This run uses the ASAP7 PDK with modified .lib files. The gates' delay, capacitance and power values were changed, so the results differ from those of the original ASAP7. The other PDK files (.lef, .gds, wire RC) are unchanged.

## src/rtl/alu_seq_pkg.sv

```systemverilog
// Shared types and constants for the ALU command sequencer.
package alu_seq_pkg;

  localparam int DEFAULT_DATA_W = 8;
  localparam logic [2:0] ALU_NOP = 3'b000;

  typedef enum logic [2:0] {
    OP_LOAD_A = 3'b000,
    OP_B_EQ_A = 3'b001,
    OP_INC_A  = 3'b010,
    OP_INC_B  = 3'b011,
    OP_ADD    = 3'b100,
    OP_SUB    = 3'b101,
    OP_AND    = 3'b110,
    OP_OR     = 3'b111
  } alu_op_e;

  typedef enum logic [1:0] {
    ST_IDLE  = 2'd0,
    ST_ISSUE = 2'd1,
    ST_CHECK = 2'd2,
    ST_DONE  = 2'd3
  } seq_state_e;

endpackage

```

## src/rtl/alu_sequencer.sv

```systemverilog
// Sequencer that issues one ALU command up to 2^CNT_W times, with
// optional early stop on the zero flag and an abort input, then reports
// the final ALU result, flags and issue count with a one-cycle done pulse.
module alu_sequencer
  import alu_seq_pkg::*;
#(
  parameter int CNT_W  = 4,
  parameter int DATA_W = DEFAULT_DATA_W
) (
  input  logic              clk_SEQ,
  input  logic              rstn_SEQ,
  input  logic              cmd_valid,
  output logic              cmd_ready,
  input  logic [2:0]        cmd_op,
  input  logic [CNT_W-1:0]  cmd_cnt,
  input  logic              cmd_until_z,
  input  logic [DATA_W-1:0] cmd_data,
  input  logic              abort,
  output logic [2:0]        alu_f,
  output logic              alu_write_cz,
  output logic [DATA_W-1:0] alu_aBus,
  input  logic [DATA_W-1:0] alu_cBus,
  input  logic              alu_CF,
  input  logic              alu_ZF,
  output logic              busy,
  output logic              done,
  output logic [DATA_W-1:0] done_result,
  output logic              done_cf,
  output logic              done_zf,
  output logic [CNT_W:0]    done_iters,
  output logic              done_aborted
);

  seq_state_e        state_q, state_d;
  alu_op_e           op_q;
  logic [CNT_W-1:0]  cnt_q;
  logic              untilZ_q;
  logic [DATA_W-1:0] data_q;
  logic [CNT_W:0]    iter_q;
  logic              abortPend_q;

  logic [DATA_W-1:0] doneResult_q;
  logic              doneCf_q;
  logic              doneZf_q;
  logic [CNT_W:0]    doneIters_q;
  logic              doneAborted_q;

  logic [CNT_W:0]    lastIter;
  logic              accept;
  logic              normalTerm;
  logic              abortTerm;
  logic              finish;

  // The counter is one bit wider than the count so cnt = all ones means 2^CNT_W issues.
  assign lastIter = {1'b0, cnt_q} + {{CNT_W{1'b0}}, 1'b1};

  assign done_result  = doneResult_q;
  assign done_cf      = doneCf_q;
  assign done_zf      = doneZf_q;
  assign done_iters   = doneIters_q;
  assign done_aborted = doneAborted_q;

  // State register.
  always_ff @(posedge clk_SEQ) begin
    if (!rstn_SEQ) begin
      state_q <= ST_IDLE;
    end else begin
      state_q <= state_d;
    end
  end

  // Next-state decode and ALU drive; ALU writes only happen in ISSUE.
  always_comb begin
    state_d      = state_q;
    cmd_ready    = 1'b0;
    busy         = 1'b0;
    done         = 1'b0;
    alu_f        = ALU_NOP;
    alu_write_cz = 1'b0;
    alu_aBus     = '0;
    accept       = 1'b0;
    normalTerm   = 1'b0;
    abortTerm    = 1'b0;
    finish       = 1'b0;
    case (state_q)
      ST_IDLE: begin
        cmd_ready = 1'b1;
        if (cmd_valid) begin
          accept  = 1'b1;
          state_d = ST_ISSUE;
        end
      end
      ST_ISSUE: begin
        busy         = 1'b1;
        alu_f        = op_q;
        alu_aBus     = data_q;
        alu_write_cz = 1'b1;
        state_d      = ST_CHECK;
      end
      ST_CHECK: begin
        busy       = 1'b1;
        alu_f      = op_q;
        alu_aBus   = data_q;
        normalTerm = (iter_q == lastIter) || (untilZ_q && alu_ZF);
        abortTerm  = abortPend_q || abort;
        if (normalTerm || abortTerm) begin
          finish  = 1'b1;
          state_d = ST_DONE;
        end else begin
          state_d = ST_ISSUE;
        end
      end
      ST_DONE: begin
        done    = 1'b1;
        state_d = ST_IDLE;
      end
      default: begin
        state_d = ST_IDLE;
      end
    endcase
  end

  // Command latch, issue counter, pending abort and the held completion report.
  always_ff @(posedge clk_SEQ) begin
    if (!rstn_SEQ) begin
      op_q          <= OP_LOAD_A;
      cnt_q         <= '0;
      untilZ_q      <= 1'b0;
      data_q        <= '0;
      iter_q        <= '0;
      abortPend_q   <= 1'b0;
      doneResult_q  <= '0;
      doneCf_q      <= 1'b0;
      doneZf_q      <= 1'b0;
      doneIters_q   <= '0;
      doneAborted_q <= 1'b0;
    end else begin
      if (accept) begin
        op_q        <= alu_op_e'(cmd_op);
        cnt_q       <= cmd_cnt;
        untilZ_q    <= cmd_until_z;
        data_q      <= cmd_data;
        iter_q      <= '0;
        abortPend_q <= 1'b0;
      end
      if (state_q == ST_ISSUE) begin
        iter_q      <= iter_q + {{CNT_W{1'b0}}, 1'b1};
        abortPend_q <= abort;
      end
      if (finish) begin
        doneResult_q  <= alu_cBus;
        doneCf_q      <= alu_CF;
        doneZf_q      <= alu_ZF;
        doneIters_q   <= iter_q;
        doneAborted_q <= abortTerm && !normalTerm;
      end
    end
  end

endmodule

```

## config.mk

```make
export PLATFORM = asap7
export DESIGN_NAME = alu_sequencer
export DESIGN_NICKNAME = d
export VERILOG_FILES = /design/src/rtl/alu_seq_pkg.sv /design/src/rtl/alu_sequencer.sv
export SDC_FILE = /design/constraint.sdc
export NUM_CORES = 1
export LEC_CHECK = 0
export ABC_AREA = 1
export BUFFER_PORTS_ARGS = -buffer_cell BUFx2_ASAP7_75t_R
export CORE_UTILIZATION = 47
export CORNER = WC
export CTS_CLUSTER_SIZE = 16
export DETAILED_ROUTE_END_ITERATION = 7
export GPL_TIMING_DRIVEN = 1
export PLACE_DENSITY_LB_ADDON = 0.1
export SLEW_MARGIN = 20
export SYNTH_ARGS = -nofsm -noshare
export SYNTH_HDL_FRONTEND = slang
export SYNTH_SLANG_ARGS = --single-unit
export WC_NLDM_LIB_FILES = /design/modified/asap7sc7p5t_AO_RVT_SS_nldm_211120.lib /design/modified/asap7sc7p5t_INVBUF_RVT_SS_nldm_220122.lib /design/modified/asap7sc7p5t_OA_RVT_SS_nldm_211120.lib /design/modified/asap7sc7p5t_SIMPLE_RVT_SS_nldm_211120.lib /design/modified/asap7sc7p5t_SEQ_RVT_SS_nldm_220123.lib
```

## constraint.sdc

```tcl
# times in ps, capacitances in fF
create_clock -name clk_SEQ -period 615 [get_ports clk_SEQ]
set_input_delay 123 -clock clk_SEQ [delete_from_list [all_inputs] [get_ports clk_SEQ]]
set_output_delay 123 -clock clk_SEQ [all_outputs]
set_load 0.5 [all_outputs]
```

## asap7_excerpts/config.mk

```make
# Some lines of asap7/config.mk
# The design's config.mk overrides what is set with ?=.
export DONT_USE_CELLS          = *x1p*_ASAP7* *xp*_ASAP7*
export DONT_USE_CELLS          += SDF* ICG*
export PLACE_DENSITY ?= 0.60
export MIN_ROUTING_LAYER       ?= M2
export MIN_CLK_ROUTING_LAYER   ?= M4
export MAX_ROUTING_LAYER       ?= M7
```

## asap7_excerpts/tech.lef

```lef
# Some lines of asap7/lef/asap7_tech_1x_201209.lef
LAYER M1
  TYPE ROUTING ;
  DIRECTION VERTICAL ;
  PITCH 0.036 ;
  WIDTH 0.018 ;
END M1
LAYER M2
  TYPE ROUTING ;
  DIRECTION HORIZONTAL ;
  WIDTH 0.018 ;
  PITCH 0.045 0.036 ;
END M2
LAYER M3
  TYPE ROUTING ;
  DIRECTION VERTICAL ;
  PITCH 0.036 ;
  WIDTH 0.018 ;
END M3
LAYER M4
  TYPE ROUTING ;
  DIRECTION HORIZONTAL ;
  PITCH 0.048 ;
  WIDTH 0.024 ;
END M4
LAYER M5
  TYPE ROUTING ;
  DIRECTION VERTICAL ;
  PITCH 0.048 ;
  WIDTH 0.024 ;
END M5
LAYER M6
  TYPE ROUTING ;
  DIRECTION HORIZONTAL ;
  PITCH 0.064 ;
  WIDTH 0.032 ;
END M6
LAYER M7
  TYPE ROUTING ;
  DIRECTION VERTICAL ;
  PITCH 0.064 ;
  WIDTH 0.032 ;
  TYPE ROUTING ;
  DIRECTION VERTICAL ;
END M7
# Some lines of asap7/lef/asap7sc7p5t_28_R_1x_220121a.lef
SITE asap7sc7p5t
  CLASS CORE ;
  SIZE 0.054 BY 0.270 ;
END asap7sc7p5t
```

## asap7_excerpts/setRC.tcl

```tcl
# Some lines of asap7/setRC.tcl
# Resistance in kohm and capacitance in fF, per um of wire. Final timing uses extracted values instead.
set_layer_rc -layer M2 -resistance 4.62311E-02 -capacitance 1.84542E-01
set_layer_rc -layer M3 -resistance 3.63251E-02 -capacitance 1.53955E-01
set_layer_rc -layer M4 -resistance 2.03083E-02 -capacitance 1.89434E-01
set_layer_rc -layer M5 -resistance 1.93005E-02 -capacitance 1.71593E-01
set_layer_rc -layer M6 -resistance 1.18619E-02 -capacitance 1.76146E-01
set_layer_rc -layer M7 -resistance 1.25311E-02 -capacitance 1.47030E-01
set_wire_rc -signal -resistance 3.23151E-02 -capacitance 1.73323E-01
set_wire_rc -clock -resistance 5.13971E-02 -capacitance 1.44549E-01
```

## asap7_excerpts/modified/cells.lib

```liberty
/* modified .lib (not the original values) */
/* An excerpt, not the whole library; the values are the modified ones that the flow read. Cells:
   for some kinds of gate, the type with the most instances after synthesis of the first run. It
   also covers part of the worst setup path after layout of the first run. Delay tables are given
   for some arcs of that path, cut to the rows and columns near its slews and loads. Further tables
   are examples, with their first few index points only. Units and nominal conditions, the same in
   each file, are given once. Everything else is left out. */
/* /design/modified/asap7sc7p5t_AO_RVT_SS_nldm_211120.lib (modified) */
library (asap7sc7p5t_AO_RVT_SS_nldm_211120) {
  delay_model : table_lookup;
  capacitive_load_unit (1,ff);
  leakage_power_unit : "1pW";
  time_unit : "1ps";
  voltage_unit : "1V";
  nom_voltage : 0.63;
  lu_table_template (delay_template_7x7_x1) {
    variable_1 : input_net_transition;
    variable_2 : total_output_net_capacitance;
  }
  cell (AOI21x1_ASAP7_75t_R) {
    area : 0.11664;
    leakage_power () {
      value : 1175.7;
    }
    pin (Y) {
      direction : output;
      function : "(!A1 * !B) + (!A2 * !B)";
      max_capacitance : 23.04;
      timing () {
        related_pin : "A1";
        timing_sense : negative_unate;
        timing_type : combinational;
        cell_rise (delay_template_7x7_x1) {
          index_1 ("5, 10, 20");
          index_2 ("0.36, 0.72, 1.44");
          values ( \
            "18.1872, 21.8991, 29.0461", \
            "19.9824, 23.7213, 30.9718", \
            "23.3799, 27.3014, 34.59" \
          );
        }
      }
    }
    pin (A1) {
      direction : input;
      capacitance : 0.864738;
      rise_capacitance : 0.85748;
      fall_capacitance : 0.864738;
    }
    pin (A2) {
      direction : input;
      capacitance : 0.743696;
      rise_capacitance : 0.743696;
      fall_capacitance : 0.741807;
    }
    pin (B) {
      direction : input;
      capacitance : 0.895734;
      rise_capacitance : 0.895734;
      fall_capacitance : 0.893962;
    }
  }
}
/* /design/modified/asap7sc7p5t_INVBUF_RVT_SS_nldm_220122.lib (modified) */
library (asap7sc7p5t_INVBUF_RVT_SS_nldm_211120) {
  lu_table_template (delay_template_7x7_x1) {
    variable_1 : input_net_transition;
    variable_2 : total_output_net_capacitance;
  }
  cell (BUFx2_ASAP7_75t_R) {
    area : 0.0729;
    leakage_power () {
      value : 1471;
    }
    pin (Y) {
      direction : output;
      function : "A";
      max_capacitance : 92.16;
      timing () {
        related_pin : "A";
        timing_sense : positive_unate;
        timing_type : combinational;
        cell_fall (delay_template_7x7_x1) {
          index_1 ("10, 20, 40");
          index_2 ("1.44, 2.88");
          values ( \
            "43.133, 49.9424", \
            "48.4488, 55.2823", \
            "58.7841, 65.6289" \
          );
        }
      }
    }
    pin (A) {
      direction : input;
      capacitance : 0.55715;
      rise_capacitance : 0.55715;
      fall_capacitance : 0.557013;
    }
  }
  cell (INVx1_ASAP7_75t_R) {
    area : 0.04374;
    leakage_power () {
      value : 487.939;
    }
    pin (Y) {
      direction : output;
      function : "!A";
      max_capacitance : 46.08;
      timing () {
        related_pin : "A";
        timing_sense : negative_unate;
        timing_type : combinational;
        cell_rise (delay_template_7x7_x1) {
          index_1 ("80, 160, 320");
          index_2 ("0.72, 1.44");
          values ( \
            "24.5915, 33.1214", \
            "32.2094, 44.0321", \
            "41.8797, 58.1471" \
          );
        }
      }
    }
    pin (A) {
      direction : input;
      capacitance : 0.630855;
      rise_capacitance : 0.630855;
      fall_capacitance : 0.630142;
    }
  }
}
/* /design/modified/asap7sc7p5t_OA_RVT_SS_nldm_211120.lib (modified) */
library (asap7sc7p5t_OA_RVT_SS_nldm_211120) {
  lu_table_template (delay_template_7x7_x1) {
    variable_1 : input_net_transition;
    variable_2 : total_output_net_capacitance;
  }
  power_lut_template (power_template_7x7_x1) {
    variable_1 : input_transition_time;
    variable_2 : total_output_net_capacitance;
  }
  cell (OA21x2_ASAP7_75t_R) {
    area : 0.10206;
    leakage_power () {
      value : 1547.32;
    }
    pin (Y) {
      direction : output;
      function : "(A1 * B) + (A2 * B)";
      max_capacitance : 92.16;
      timing () {
        related_pin : "A1";
        timing_sense : positive_unate;
        timing_type : combinational;
        cell_rise (delay_template_7x7_x1) {
          index_1 ("5, 10");
          index_2 ("1.44, 2.88");
          values ( \
            "50.4295, 60.1192", \
            "52.9864, 62.6895" \
          );
        }
      }
      internal_power () {
        related_pin : "B";
        when : "(!A1 * A2)";
        rise_power (power_template_7x7_x1) {
          index_1 ("5, 10, 20");
          index_2 ("1.44, 2.88, 5.76");
          values ( \
            "0.10324, 0.107776, 0.112001", \
            "0.101796, 0.106172, 0.11047", \
            "0.0993563, 0.103318, 0.107611" \
          );
        }
      }
    }
    pin (A1) {
      direction : input;
      capacitance : 0.410404;
      rise_capacitance : 0.406665;
      fall_capacitance : 0.410404;
    }
    pin (A2) {
      direction : input;
      capacitance : 0.434339;
      rise_capacitance : 0.434339;
      fall_capacitance : 0.433716;
    }
    pin (B) {
      direction : input;
      capacitance : 0.425286;
      rise_capacitance : 0.425286;
      fall_capacitance : 0.420438;
    }
  }
}
/* /design/modified/asap7sc7p5t_SIMPLE_RVT_SS_nldm_211120.lib (modified) */
library (asap7sc7p5t_SIMPLE_RVT_SS_nldm_211120) {
  lu_table_template (delay_template_7x7_x1) {
    variable_1 : input_net_transition;
    variable_2 : total_output_net_capacitance;
  }
  power_lut_template (power_template_7x7_x1) {
    variable_1 : input_transition_time;
    variable_2 : total_output_net_capacitance;
  }
  cell (AND2x2_ASAP7_75t_R) {
    area : 0.08748;
    leakage_power () {
      value : 2529.48;
    }
    pin (Y) {
      direction : output;
      function : "(A * B)";
      max_capacitance : 92.16;
      timing () {
        related_pin : "B";
        timing_sense : positive_unate;
        timing_type : combinational;
        cell_fall (delay_template_7x7_x1) {
          index_1 ("40, 80");
          index_2 ("1.44, 2.88, 5.76");
          values ( \
            "43.3644, 48.256, 56.617", \
            "55.1743, 60.5151, 69.2175" \
          );
        }
      }
    }
    pin (A) {
      direction : input;
      capacitance : 0.407221;
      rise_capacitance : 0.407221;
      fall_capacitance : 0.39781;
    }
    pin (B) {
      direction : input;
      capacitance : 0.446253;
      rise_capacitance : 0.445798;
      fall_capacitance : 0.446253;
    }
  }
  cell (NAND2x1_ASAP7_75t_R) {
    area : 0.08748;
    leakage_power () {
      value : 744.527;
    }
    pin (Y) {
      direction : output;
      function : "(!A) + (!B)";
      max_capacitance : 46.08;
      timing () {
        related_pin : "A";
        timing_sense : negative_unate;
        timing_type : combinational;
        cell_rise (delay_template_7x7_x1) {
          index_1 ("5, 10, 20");
          index_2 ("0.72, 1.44, 2.88");
          values ( \
            "14.1904, 18.69, 27.4996", \
            "15.7491, 20.2874, 29.1335", \
            "19.1029, 23.6136, 32.46" \
          );
        }
      }
      internal_power () {
        related_pin : "B";
        rise_power (power_template_7x7_x1) {
          index_1 ("5, 10, 20");
          index_2 ("0.72, 1.44");
          values ( \
            "0.137802, 0.142113", \
            "0.132143, 0.13754", \
            "0.127748, 0.130659" \
          );
        }
      }
    }
    pin (A) {
      direction : input;
      capacitance : 0.961895;
      rise_capacitance : 0.961895;
      fall_capacitance : 0.928117;
    }
    pin (B) {
      direction : input;
      capacitance : 0.961422;
      rise_capacitance : 0.961326;
      fall_capacitance : 0.961422;
    }
  }
  cell (NOR2x1_ASAP7_75t_R) {
    area : 0.08748;
    leakage_power () {
      value : 784.467;
    }
    pin (Y) {
      direction : output;
      function : "(!A * !B)";
      max_capacitance : 46.08;
      timing () {
        related_pin : "B";
        timing_sense : negative_unate;
        timing_type : combinational;
        cell_fall (delay_template_7x7_x1) {
          index_1 ("40, 80, 160");
          index_2 ("0.72, 1.44, 2.88");
          values ( \
            "28.4248, 35.6063, 46.823", \
            "38.4936, 48.6046, 63.9972", \
            "53.0454, 66.837, 88.5281" \
          );
        }
      }
    }
    pin (A) {
      direction : input;
      capacitance : 0.808576;
      rise_capacitance : 0.785259;
      fall_capacitance : 0.808576;
    }
    pin (B) {
      direction : input;
      capacitance : 0.821862;
      rise_capacitance : 0.821862;
      fall_capacitance : 0.820381;
    }
  }
  cell (OR2x6_ASAP7_75t_R) {
    area : 0.17496;
    pin (Y) {
      direction : output;
      function : "(A) + (B)";
      max_capacitance : 184.32;
      timing () {
        related_pin : "B";
        timing_sense : positive_unate;
        timing_type : combinational;
        cell_fall (delay_template_7x7_x1) {
          index_1 ("20, 40, 80");
          index_2 ("5.76, 11.52");
          values ( \
            "71.6228, 82.1044", \
            "79.0547, 89.4837", \
            "92.357, 103.048" \
          );
        }
      }
    }
    pin (A) {
      direction : input;
      capacitance : 0.825948;
      rise_capacitance : 0.825948;
      fall_capacitance : 0.825303;
    }
    pin (B) {
      direction : input;
      capacitance : 0.813501;
      rise_capacitance : 0.800262;
      fall_capacitance : 0.813501;
    }
  }
  cell (OR3x1_ASAP7_75t_R) {
    area : 0.08748;
    leakage_power () {
      value : 733.061;
    }
    pin (Y) {
      direction : output;
      function : "(A) + (B) + (C)";
      max_capacitance : 46.08;
    }
    pin (A) {
      direction : input;
      capacitance : 0.477786;
      rise_capacitance : 0.477786;
      fall_capacitance : 0.477142;
    }
    pin (B) {
      direction : input;
      capacitance : 0.444486;
      rise_capacitance : 0.438749;
      fall_capacitance : 0.444486;
    }
    pin (C) {
      direction : input;
      capacitance : 0.444939;
      rise_capacitance : 0.437166;
      fall_capacitance : 0.444939;
    }
  }
  cell (XNOR2x1_ASAP7_75t_R) {
    area : 0.17496;
    leakage_power () {
      value : 2692.14;
    }
    pin (Y) {
      direction : output;
      function : "(A * B) + (!A * !B)";
      max_capacitance : 46.08;
      timing () {
        related_pin : "A";
        timing_sense : positive_unate;
        timing_type : combinational;
        when : "B";
        cell_rise (delay_template_7x7_x1) {
          index_1 ("5, 10");
          index_2 ("0.72, 1.44, 2.88");
          values ( \
            "38.6612, 43.3196, 50.955", \
            "40.6265, 45.1767, 53.0917" \
          );
        }
      }
    }
    pin (A) {
      direction : input;
      capacitance : 1.10055;
      rise_capacitance : 1.09111;
      fall_capacitance : 1.10055;
    }
    pin (B) {
      direction : input;
      capacitance : 1.10752;
      rise_capacitance : 1.10297;
      fall_capacitance : 1.10752;
    }
  }
}
/* /design/modified/asap7sc7p5t_SEQ_RVT_SS_nldm_220123.lib (modified) */
library (asap7sc7p5t_SEQ_RVT_SS_nldm_220123) {
  lu_table_template (delay_template_7x7) {
    variable_1 : input_net_transition;
    variable_2 : total_output_net_capacitance;
  }
  power_lut_template (passive_power_template_7x1) {
    variable_1 : input_transition_time;
  }
  cell (DFFHQNx1_ASAP7_75t_R) {
    area : 0.2916;
    leakage_power () {
      value : 2172.29;
    }
    pin (QN) {
      direction : output;
      function : "IQN";
      max_capacitance : 46.08;
      timing () {
        related_pin : "CLK";
        timing_sense : non_unate;
        timing_type : rising_edge;
        cell_fall (delay_template_7x7) {
          index_1 ("20, 40, 80");
          index_2 ("1.44, 2.88, 5.76");
          values ( \
            "143.034, 165.665, 198.626", \
            "154.846, 177.482, 210.449", \
            "173.237, 195.864, 228.827" \
          );
        }
      }
    }
    pin (CLK) {
      direction : input;
      capacitance : 0.352844;
      rise_capacitance : 0.352788;
      fall_capacitance : 0.352844;
      internal_power () {
        when : "(!D * !QN)";
        fall_power (passive_power_template_7x1) {
          index_1 ("5, 10");
          values ( \
            "0.365555, 0.363851" \
          );
        }
      }
    }
    pin (D) {
      direction : input;
      capacitance : 0.414534;
      rise_capacitance : 0.414534;
      fall_capacitance : 0.409739;
    }
    ff (IQN,IQNN) {
      clocked_on : "CLK";
      next_state : "!D";
    }
  }
}
```

# results with the modified .lib
After elaboration in Yosys (flattened, before gate mapping):

Cells that the tools add are included.

* register bits: 40

* add/sub/neg operators: 2
* eq/ne operators: 5
* mux-type cells: 19
* reductions and logical operators: 9

Operator list (count)
* 1-bit 2-to-1 mux: 12
* 5-bit 2-to-1 mux: 2
* 8-bit 2-to-1 mux: 1
* 2-bit one-hot mux with 4 select lines: 1
* 4-bit by 1-bit adder with 5-bit output, second input constant: 1
* 5-bit by 1-bit adder with 5-bit output, second input constant: 1
* 5-bit == test: 1
* 2-bit == test, second input constant: 2
* 2-bit 2-to-1 mux: 2
* 1-bit logical OR: 3
* 3-bit 2-to-1 mux: 1
* 2-bit by 1-bit == test with 1-bit output, second input constant: 1
* 1-bit logical AND: 2
* 2-bit logical NOT: 1
* 2-bit != test, second input constant: 1
* 2-bit nonzero test: 1
* 2-bit OR reduction: 1
* 1-bit logical NOT: 1

Logic depth before layout (Yosys ltp):

Gate-level depths: netlist of the first run.

* depth in word-level cells: 6
* depth in mapped cells: 12
* gate-level depth less buffers: 11

Worst setup path after synthesis of the first run:

No wires, ideal clock.

* path kind: register to output
* start: reg state_q[1]
* end: out alu_aBus[0]
* arrival: 520.1 ps
* required time: 492.0 ps
* setup slack: -28.1 ps
* cell stages (with the launch flop): 6
* path buffers: 2
* cell sequence: DFFHQNx1 NOR2x2 OR2x2 BUFx2 BUFx2 AND2x2

* cells in the longest elaborated chain, start to end: 3
* elaborated cells between the ends (all ways): 4

RTL lines
* start: declaration: RTL line alu_sequencer.sv:34 `seq_state_e state_q, state_d;`
* start signal: assignment: RTL line alu_sequencer.sv:68 `state_q <= state_d;`
* 2-bit by 1-bit == test with 1-bit output or 2-bit == test (tied branches): RTL line alu_sequencer.sv:85 `case (state_q)`
* 2-bit OR reduction (no line) (*)
* 8-bit 2-to-1 mux (*): RTL line alu_sequencer.sv:85
* end: declaration: RTL line alu_sequencer.sv:21 `output logic [DATA_W-1:0] alu_aBus,`

Mark *: on every way between the ends. The rest lies on a longest branch, timed or not.

Worst setup path after layout of the first run:

* start: reg state_q[1]
* end: out alu_f[2]

* cells in the longest elaborated chain, start to end: 3
* elaborated cells between the ends (all ways): 4

RTL lines
* 2-bit by 1-bit == test with 1-bit output or 2-bit == test (tied branches): RTL line alu_sequencer.sv:85
* 2-bit OR reduction (no line) (*)
* 3-bit 2-to-1 mux (*): RTL line alu_sequencer.sv:85
* end: declaration: RTL line alu_sequencer.sv:19 `output logic [2:0] alu_f,`

Marked as above.

Use of the excerpt's cells after synthesis of the first run:

Cells by type
* INVx1: count 47, area of all instances 2.056 sq um
* DFFHQNx1: count 40, area of all instances 11.664 sq um
* NAND2x1: count 36, area of all instances 3.149 sq um
* OA21x2: count 31, area of all instances 3.164 sq um
* BUFx2: count 27, area of all instances 1.968 sq um
* AOI21x1: count 17, area of all instances 1.983 sq um
* AND2x2: count 15, area of all instances 1.312 sq um
* NOR2x1: count 5, area of all instances 0.437 sq um
* OR3x1: count 3, area of all instances 0.262 sq um
* XNOR2x1: count 1, area of all instances 0.175 sq um
* types not in the excerpt (16): count 41, area of all instances 6.240 sq um
* total: count 263, area of all instances 32.411 sq um

Cell delays on the worst setup path of the routed design of the first run:

With extracted wires. A load is pins plus wire; the timer also models wire resistance, so a delay can differ from the table's value at that load.

* path kind: register to output
* clock arrival at the launching flip-flop: 118.1 ps

Arcs
* DFFHQNx1: timing arc CLK -> QN, edges rise -> fall, wire delay to the input 0.0 ps, input slew 69.1 ps, output load 3.91 fF, arc delay 202.5 ps
* INVx1: timing arc A -> Y, edges fall -> rise, wire delay to the input 0.4 ps, input slew 115.1 ps, output load 1.13 fF, arc delay 33.6 ps
* NOR2x1: timing arc B -> Y, edges rise -> fall, wire delay to the input 0.1 ps, input slew 41.7 ps, output load 1.53 fF, arc delay 36.8 ps
* OR2x6: timing arc B -> Y, edges fall -> fall, wire delay to the input 0.1 ps, input slew 60.2 ps, output load 8.39 fF, arc delay 89.3 ps
* AND2x2: timing arc B -> Y, edges fall -> fall, wire delay to the input 4.0 ps, input slew 47.0 ps, output load 0.67 fF, arc delay 42.8 ps
* BUFx2: timing arc A -> Y, edges fall -> fall, wire delay to the input 0.0 ps, input slew 12.9 ps, output load 0.67 fF, arc delay 41.0 ps

* arrival: 568.8 ps
* required time: 492.0 ps
* setup slack: -76.8 ps

# results with the modified .lib
==> impl_metrics.json, run 1 <==
{
  "routed_via_density": 5.76,
  "crit_path_max_fanout": 12,
  "synth_seq_cells": 40,
  "worstHoldPathType": "input pin to flop",
  "avgSynthCellArea_sq_um": 0.123,
  "clock_skew_ps": 10.3,
  "leakage_uw": 0.337,
  "gp_routability_congestion": 0.510,
  "drt_first_pass_iters": 2,
  "cts_hold_buf": 0,
  "worst_slack_ps": -76.8,
  "synth_warnings": 1,
  "finalCritPeriodShare_pct": 112,
  "cp.required_ps": 492,
  "grt_setup_unrepaired": "yes",
  "grtUsagem3_pct": 12.5,
  "area_delta_synth_final_pct": 17.5,
  "fmax_mhz": 1450,
  "crit_type": "flop to output port",
  "final_area_sq_um": 38.1,
  "rows": 30,
  "nNetsFinal": 346,
  "drtIter0Drc": 32,
  "final_cell_mix": "BUFx2 (76), INVx1 (46), DFFHQNx1 (40)",
  "yosysUniqueCellTypes": 26,
  "grt_pass1_vias": 2119,
  "fin_util_pct": 56.9,
  "clk_root_buffer_cell": "BUFx2",
  "ios": 61,
  "syn_nets": 293,
  "start_kind": "flop",
  "numCtsBuffers": 5,
  "setup_viol": 33,
  "num_vias": 2166,
  "grt.busiest_layer": "M2",
  "worst_ep_arrival_time_ps": 569,
  "final_common_cell": "BUFx2",
  "synth_ff_type": "DFFHQNx1",
  "antenna_left": 0,
  "start_util_pct": 48.4,
  "period_minus_slack_ps": 692,
  "syn_inst": 263,
  "die-area_sq_um": 106,
  "use_m2_pct": 14.0,
  "ir_worst_vdd_mv": 0.928,
  "filler_cell_count": 378,
  "die_w_microns": 10.3,
  "drv_slew": 0,
  "post_dp_cell_area_sq_um": 36.9,
  "power_density_nw_per_um2": 3000,
  "cts_tree": "built",
  "hpwl_microns": 401,
  "clk_path_buf_depth": 2,
  "clkLatencyLatePin_ps": 118,
  "slew_headroom_pct": 38.4,
  "drv_cap": 0,
  "design.core.area_sq_um": 66.9,
  "wirelength_microns": 532,
  "drc": 0,
  "syn-cell-area_sq_um": 32.4,
  "numPortBuffers": 60,
  "worst_setup_path_end_kind": "output port",
  "drive_above_1_share_pct": 44.0,
  "grt_pass1_wl_microns": 901,
  "async_flop_share_pct": 0,
  "htree_levels": 2,
  "clock_sinks": 40,
  "track_usage_pct": 6.44,
  "grt_max_degree": 20,
  "grt_remaining_overflow": 0,
  "finalHoldViolations": 0,
  "worstMarginPinSlew_ps": 197,
  "wire_per_inst_microns": 1.41,
  "grt.m4_usage_pct": 2.43,
  "path_clk_slew_ps": 69,
  "die_y_microns": 10.3,
  "ys_seq_area_share_pct": 36.0,
  "tns_ps": -1291,
  "insertedDiodeCount": 0,
  "violations": "negative setup slack",
  "status": "complete, but fails checks"
}
## cells in the mapped netlist (2+ instances only)
| cell | n | area share (%) |
|---|---|---|
| AND2x2 | 15 | 4.0 |
| AO21x1 | 2 | 0.54 |
| AO32x1 | 3 | 1.1 |
| AOI21x1 | 17 | 6.1 |
| BUFx2 | 27 | 6.1 |
| DFFHQNx1 | 40 | 36 |
| INVx1 | 47 | 6.3 |
| NAND2x1 | 36 | 9.7 |
| NAND3x1 | 19 | 9.4 |
| NAND3x2 | 2 | 1.8 |
| NOR2x1 | 5 | 1.3 |
| NOR2x2 | 2 | 0.90 |
| OA211x2 | 2 | 0.72 |
| OA21x2 | 31 | 9.8 |
| OAI21x1 | 2 | 0.72 |
| OR3x1 | 3 | 0.81 |
## logic make-up (layout without fill, tap and decap cells)
group,after synthesis,in the layout,share of synthesized area [%]
AND/OR/NAND/NOR,86,86,29.6
buffers and inverters,77,130,13.9
AO/OA/AOI/OAI,58,58,19.6
flip-flops,40,40,36.0
XOR/XNOR,2,2,1.03
## power by group
part	switching [uW]	internal (uW)	total (uW)	leakage (uW)
clock network	16.1	9.55	25.6	0.00588
registers	2.43	53.5	56.0	0.0734
logic	17.9	14.6	32.7	0.258
total	36.4	77.6	114	0.337
## per-layer routing
layer / up-vias / routed length (microns)
M1: 908 / -
M2: 1136 / 223
M3: 89 / 245
M4: 33 / 40
M5: 0 / 23
M6: 0 / 0
M7: - / 0
## sequential cells by signal, summed over array words and instances, names as in the netlist
signal and cells:
abortPend_q 1, cnt_q 4, data_q 8, done_aborted 1
done_cf 1, done_iters 5, done_result 8, done_zf 1
iter_q 5, op_q 3, state_q 2, untilZ_q 1
## per-stage QoR
step	cells	worst slack (ps)	hold WS [ps]	power, uW
finish	376	-76.8	29.7	114
global route	376	-104	17.1	119
CTS	375	-78.7	26.2	115
detailed placement	362	-3.77	150	89.5
global placement	362	9.97	150	89.5
floorplan	263	-17.8	138	84.7
## critical path, stage by stage (launching register included)
cell and delay [ps]:
DFFHQNx1 202, INVx1 34, NOR2x1 37, OR2x6 89
AND2x2 43, BUFx2 41
## layout make-up
class                           instances  area [sq um]  share of cell area (%)
Multi-Input combinational cell        146          16.3                    42.9
Sequential cell                        40          11.7                    30.6
Clock buffer                            7         0.539                    1.42
Inverter                               48          2.13                    5.59
Timing Repair Buffer                   75          5.64                    14.8
Tap cell                               60          1.75                    4.60
## what timing repair did
item                       4_1_cts  5_1_grt
setup buffers                    6        2
setup endpoints to repair       28       50
pin swaps                        1        1
resized for setup                2        2
## final timing paths
| path | startpoint | endpoint | slack [ps] | cells past startpoint |
|---|---|---|---|---|
| worst max register to register | state_q[1] | iter_q[3] | -34 | 9 |
| worst max-delay path | state_q[1] | alu_f[2] | -77 | 5 |
| worst min-delay path | alu_cBus[1] | done_result[1] | 30 | 3 |
| worst min register to register | done_result[3] | done_result[3] | 148 | 3 |
(Power assumes the default switching activity.)
==> inputs of run 2 (changes only) <==
--- a/config.mk
+++ b/config.mk
@@ -13,6 +13,7 @@
 export DETAILED_ROUTE_END_ITERATION = 7
 export GPL_TIMING_DRIVEN = 1
 export PLACE_DENSITY_LB_ADDON = 0.1
+export SKIP_CTS_REPAIR_TIMING = 1
 export SLEW_MARGIN = 20
 export SYNTH_ARGS = -nofsm -noshare
 export SYNTH_HDL_FRONTEND = slang
# results with the modified .lib
==> run 2 against run 1 <==
  * The flow still finishes with violations (negative setup slack)
  * Design area grew 0.38%
  * Utilization is 0.22 points higher
  * First-iteration DRC count rose by 31%
  * Via count increased by 0.51%
  * Sequential cell count unchanged
  * Clock power hardly changed
  * Worst hold slack improved by 0.23 ps
  * Sequential power is essentially flat
  * Critical endpoint is now alu_aBus[5]
  * Largest cell class unchanged
==> impl_metrics.json, run 2 (same netlist as run 1, synthesis figures left out) <==
{
  "grt_setup_unrepaired": "yes",
  "regArea_sq_um": 11.7,
  "start_kind": "flop",
  "start_util_pct": 48.4,
  "cts_tree": "built",
  "antenna_left": 0,
  "filler_cell_count": 374,
  "hold_path_end": "done_result[6]",
  "clock_sinks": 40,
  "worstHoldPathType": "input pin to flop",
  "ios": 61,
  "setup_viol": 46,
  "tns_ps": -1412,
  "worst_slack_ps": -81.7,
  "numCtsBuffers": 5,
  "numPortBuffers": 60,
  "die_y_microns": 10.3,
  "slowest_stage": "DFFHQNx1",
  "drv_cap": 0,
  "worst_ep_arrival_time_ps": 574,
  "finalPower_uw": 115,
  "period_minus_slack_ps": 697,
  "final_cell_mix": "BUFx2 (78), INVx1 (46), DFFHQNx1 (40)",
  "status": "complete, but fails checks",
  "wirelength_microns": 533,
  "htree_levels": 2,
  "crit_type": "flop to output port",
  "wire_per_inst_microns": 1.41,
  "fmax_mhz": 1440,
  "layoutNonFillerInstCount": 378,
  "drive_above_1_share_pct": 44.3,
  "pre_cts_ws_ps": -3.77,
  "gp_routability_congestion": 0.510,
  "hold_path.startpoint": "alu_cBus[6]",
  "final_common_cell": "BUFx2",
  "clock_skew_ps": 10.1,
  "cp.required_ps": 492,
  "drc": 0,
  "grt_pass1_wl_microns": 895,
  "die_w_microns": 10.3,
  "max_stage_delay_ps": 190,
  "placed_cells": 362,
  "multi_input_area_sq_um": 16.3,
  "num_vias": 2177,
  "hpwl_microns": 401,
  "nNetsFinal": 348,
  "grt_pass1_vias": 2087,
  "track_usage_pct": 6.40,
  "r2r_slack_ps": -23,
  "drtIter0Drc": 42,
  "finalHoldViolations": 0,
  "area_delta_synth_final_pct": 17.9,
  "drv_slew": 0,
  "holdPathStages": 3,
  "clkLatencyLatePin_ps": 118,
  "final_area_sq_um": 38.2,
  "finalCritPeriodShare_pct": 113,
  "violations": "negative setup slack",
  "leakage_uw": 0.339,
  "path_clk_slew_ps": 68,
  "ff2ff_path_depth": 10,
  "grt_max_degree": 20,
  "design.core.area_sq_um": 66.9,
  "insertedDiodeCount": 0,
  "post_dp_cell_area_sq_um": 36.9,
  "routed_via_density": 5.76,
  "grt_remaining_overflow": 0,
  "power_density_nw_per_um2": 3000,
  "drt_first_pass_iters": 2,
  "crit_path_max_fanout": 12,
  "clk_root_buffer_cell": "BUFx2",
  "die-area_sq_um": 106,
  "worstMarginPinSlew_ps": 197,
  "slew_headroom_pct": 38.4,
  "ir_worst_vdd_mv": 0.930,
  "clk_path_buf_depth": 2,
  "path_cells": "INVx1 > NOR2x2 > OR2x6 > AND2x2 > BUFx2",
  "r2r_end": "done_zf",
  "worst_setup_path_end_kind": "output port",
  "timing.rr.start": "cnt_q[1]",
  "rows": 30
}
[run 2: area by class of cell]
| type | instances | area share [%] |
|---|---|---|
| Timing Repair Buffer | 77 | 15.1 |
| Tap cell | 60 | 4.58 |
| Multi-Input combinational cell | 146 | 42.8 |
| Sequential cell | 40 | 30.5 |
| Clock buffer | 7 | 1.41 |
| Inverter | 48 | 5.57 |
[run 2: through the flow]
step           utilization (%)  hold WS [ps]
2_1_floorplan                -           138
3_3_place_gp              55.1           150
3_5_place_dp              55.1           150
4_1_cts                   55.9          26.2
5_1_grt                   57.1          17.1
6_report                  57.1          29.9
[run 2: worst max path at each step]
stage | cells after the start | to | startpoint
6_report | 5 | alu_aBus[5] | state_q[0]
5_1_grt | 5 | alu_f[0] | state_q[0]
4_1_cts | 5 | alu_f[0] | state_q[0]
3_5_place_dp | 10 | done_zf | cnt_q[1]
3_3_place_gp | 10 | done_result[5] | cnt_q[1]
2_1_floorplan | 11 | done_cf | cnt_q[1]
[run 2: metal layers]
layer / up-vias / routed length, microns / global-route usage (%)
M7: - / 0 / 0
M6: 0 / 0 / 0
M5: 0 / 23 / 2.49
M4: 33 / 40 / 2.43
M3: 95 / 242 / 12.1
M2: 1137 / 226 / 14.3
M1: 912 / - / -
[run 2: power breakdown]
group          switching [uW]  total (uW)  internal (uW)
clock network            16.1        25.6           9.55
logic                    18.0        33.1           14.8
registers                2.38        55.9           53.5
[run 2: critical path, delay by kind of cell (launching register included)]
kind,cells,cell delay [ps]
AND/OR/NAND/NOR,3,169
flip-flops,1,190
buffers and inverters,2,92
==> inputs of run 3 (changes only) <==
--- a/config.mk
+++ b/config.mk
@@ -5,7 +5,7 @@
 export SDC_FILE = /design/constraint.sdc
 export NUM_CORES = 1
 export LEC_CHECK = 0
-export ABC_AREA = 1
+export ABC_AREA = 0
 export BUFFER_PORTS_ARGS = -buffer_cell BUFx2_ASAP7_75t_R
 export CORE_UTILIZATION = 47
 export CORNER = WC
@@ -18,4 +18,5 @@
 export SYNTH_ARGS = -nofsm -noshare
 export SYNTH_HDL_FRONTEND = slang
 export SYNTH_SLANG_ARGS = --single-unit
+export TNS_END_PERCENT = 10
 export WC_NLDM_LIB_FILES = /design/modified/asap7sc7p5t_AO_RVT_SS_nldm_211120.lib /design/modified/asap7sc7p5t_INVBUF_RVT_SS_nldm_220122.lib /design/modified/asap7sc7p5t_OA_RVT_SS_nldm_211120.lib /design/modified/asap7sc7p5t_SIMPLE_RVT_SS_nldm_211120.lib /design/modified/asap7sc7p5t_SEQ_RVT_SS_nldm_220123.lib
# results with the modified .lib
==> run 3 against run 2 <==
  * The run still ends with negative setup slack unresolved
  * Largest power group unchanged
  * Setup slack improved by 31 ps
  * Total power down 4.1%
  * Combinational power is 17% lower
  * Synthesized cell count shrank 11%
  * Clock power barely moved
  * Largest cell class unchanged
  * Utilization up 0.48 points
  * First-iteration DRC count is 50% lower
  * Global-route usage up 0.47 points
  * Clock skew up 1.4 ps
  * Maximum frequency up 4.6%
  * Sequential cell count stayed put
  * Sequential power increased by 2%
==> impl_metrics.json, run 3 <==
{
  "status": "complete, but fails checks",
  "violations": "negative setup slack",
  "antenna_left": 0,
  "syn_nets": 263,
  "ys_seq_area_share_pct": 39.3,
  "path_cells": "INVx1 > AND2x2 > NOR2x2 > BUFx6f > NOR2x1 > BUFx3",
  "insertedDiodeCount": 0,
  "max_stage_delay_ps": 183,
  "drt_first_pass_iters": 4,
  "grt_setup_unrepaired": "yes",
  "clock_skew_ps": 11.5,
  "ir_worst_vdd_mv": 0.851,
  "nNetsFinal": 315,
  "rows": 29,
  "grt_max_degree": 31,
  "area_delta_synth_final_pct": 19.7,
  "synth_warnings": 1,
  "htree_levels": 2,
  "clk_root_buffer_cell": "BUFx2",
  "wl_m3_microns": 252,
  "synth_compound_gate_area_share_pct": 24.1,
  "synth-adder-area-share_pct": 0,
  "async_flop_share_pct": 0,
  "finalHoldViolations": 0,
  "clkLatencyLatePin_ps": 118,
  "synth-xor-area-share_pct": 1.62,
  "crit_path_max_fanout": 6,
  "syn_inst": 233,
  "die_w_microns": 9.95,
  "grt_pass1_wl_microns": 873,
  "worst_setup_path_end_kind": "output port",
  "crit_type": "flop to output port",
  "design.core.area_sq_um": 61.7,
  "drv_slew": 0,
  "leakage_uw": 0.324,
  "slew_headroom_pct": 33.8,
  "tns_ps": -1150,
  "worstHoldPathType": "input pin to flop",
  "drc": 0,
  "numPortBuffers": 60,
  "drtIter0Drc": 21,
  "yosys.area.top_type_share_pct": 39.3,
  "track_usage_pct": 6.87,
  "synth_ff_type": "DFFHQNx1",
  "numCtsBuffers": 5,
  "finalCritPeriodShare_pct": 108,
  "power_density_nw_per_um2": 3090,
  "setup_viol": 31,
  "cp.required_ps": 492,
  "period_minus_slack_ps": 666,
  "avgSynthCellArea_sq_um": 0.127,
  "grt_remaining_overflow": 0,
  "m4_length_microns": 60,
  "drv_cap": 0,
  "critPathTopFamily": "flip-flops",
  "ios": 61,
  "fmax_mhz": 1500,
  "start_kind": "flop",
  "synth_top_area_cell": "DFFHQNx1",
  "worst_slack_ps": -50.8,
  "routed_via_density": 6.12,
  "yosysUniqueCellTypes": 23,
  "wire_per_inst_microns": 1.59,
  "gp_routability_congestion": 0.492,
  "final_common_cell": "BUFx2",
  "yosys-top-cells-area": "DFFHQNx1 (39%), AOI221x1 (10%), BUFx2 (7.9%)",
  "cts_tree": "built",
  "syn-cell-area_sq_um": 29.7,
  "hpwl_microns": 392,
  "grt_pass1_vias": 1968,
  "worstMarginPinSlew_ps": 212,
  "m2_length_microns": 207,
  "die_y_microns": 9.95,
  "drive_above_1_share_pct": 43.5,
  "path_clk_slew_ps": 68,
  "synth.most_common_cell": "DFFHQNx1",
  "synth_seq_cells": 40,
  "synth_simple_gate_area_share_pct": 20.8,
  "start_util_pct": 48.1,
  "final_cell_mix": "BUFx2 (68), DFFHQNx1 (40), INVx1 (34)",
  "die-area_sq_um": 98.9,
  "worst_ep_arrival_time_ps": 543,
  "num_vias": 2100,
  "slowest_stage": "DFFHQNx1",
  "cp.buffers_inverters": 3,
  "yosys-top-cells-count": "DFFHQNx1 (40), INVx1 (34), BUFx2 (32)",
  "synth_comb_area_leader": "compound AO/OA/AOI/OAI gates",
  "wirelength_microns": 544,
  "clk_path_buf_depth": 2,
  "clock_sinks": 40,
  "fin_util_pct": 57.6
}
## run 3: worst register-to-register path, stage by stage (launching register included)
cell      delay [ps]
DFFHQNx1         173
XOR2x2            82
OR3x1             65
AND3x1            28
AO221x1           82
AO21x1            66
BUFx6f            62
AOI221x1          45
## run 3: cell families after synthesis
| family | after synthesis |
|---|---|
| xor gates and xnor gates | 3 |
| DFF | 40 |
| AOI/OAI and AO/OA | 52 |
| and+or+nand+nor | 70 |
| buffers and inverters | 68 |
## run 3: final timing paths
check                   end  slack (ps)            from  cells after the start
min          done_result[7]          43     alu_cBus[7]                      3
min reg2reg  done_result[7]         158  done_result[7]                      1
max reg2reg  done_result[4]         -36        cnt_q[1]                      7
max             alu_aBus[7]         -51      state_q[0]                      6
## run 3: report_power, final
part           leakage [uW]  internal, uW  total (uW)  switching (uW)
Clock               0.00588          9.46        25.3            15.9
Sequential           0.0741          53.9        57.1            3.07
Combinational         0.244          14.0        27.6            13.3
Total                 0.324          77.4         110            32.2
## run 3: final cells by class
type / instances / area (sq um)
flip-flops and latches: 40 / 11.7
well taps: 58 / 1.69
multi-input cells: 125 / 13.9
clock buffers: 7 / 0.554
inverters: 34 / 1.49
repair buffers: 79 / 6.30
fillers: 353 / 26.2
## run 3: routing by layer
metal | global-route usage, % | share of wire [%]
M2 | 14.5 | 38
M3 | 13.4 | 46
M4 | 3.56 | 11
M5 | 2.20 | 4.4
M6 | 0 | 0
M7 | 0 | 0
## run 3: per-stage QoR
stage / total power [uW] / worst slack [ps] / instances / area, sq um / hold slack, ps
finish: 110 / -50.8 / 343 / 35.5 / 43.4
global route: 114 / -76.7 / 343 / 35.5 / 34.2
CTS: 109 / -96.9 / 339 / 34.9 / 40.1
detailed placement: 85.2 / -23.5 / 332 / 34.3 / 155
global placement: 85.1 / -14.8 / 332 / 34.3 / 156
floorplan: 79.4 / -72.0 / 233 / 29.7 / 147
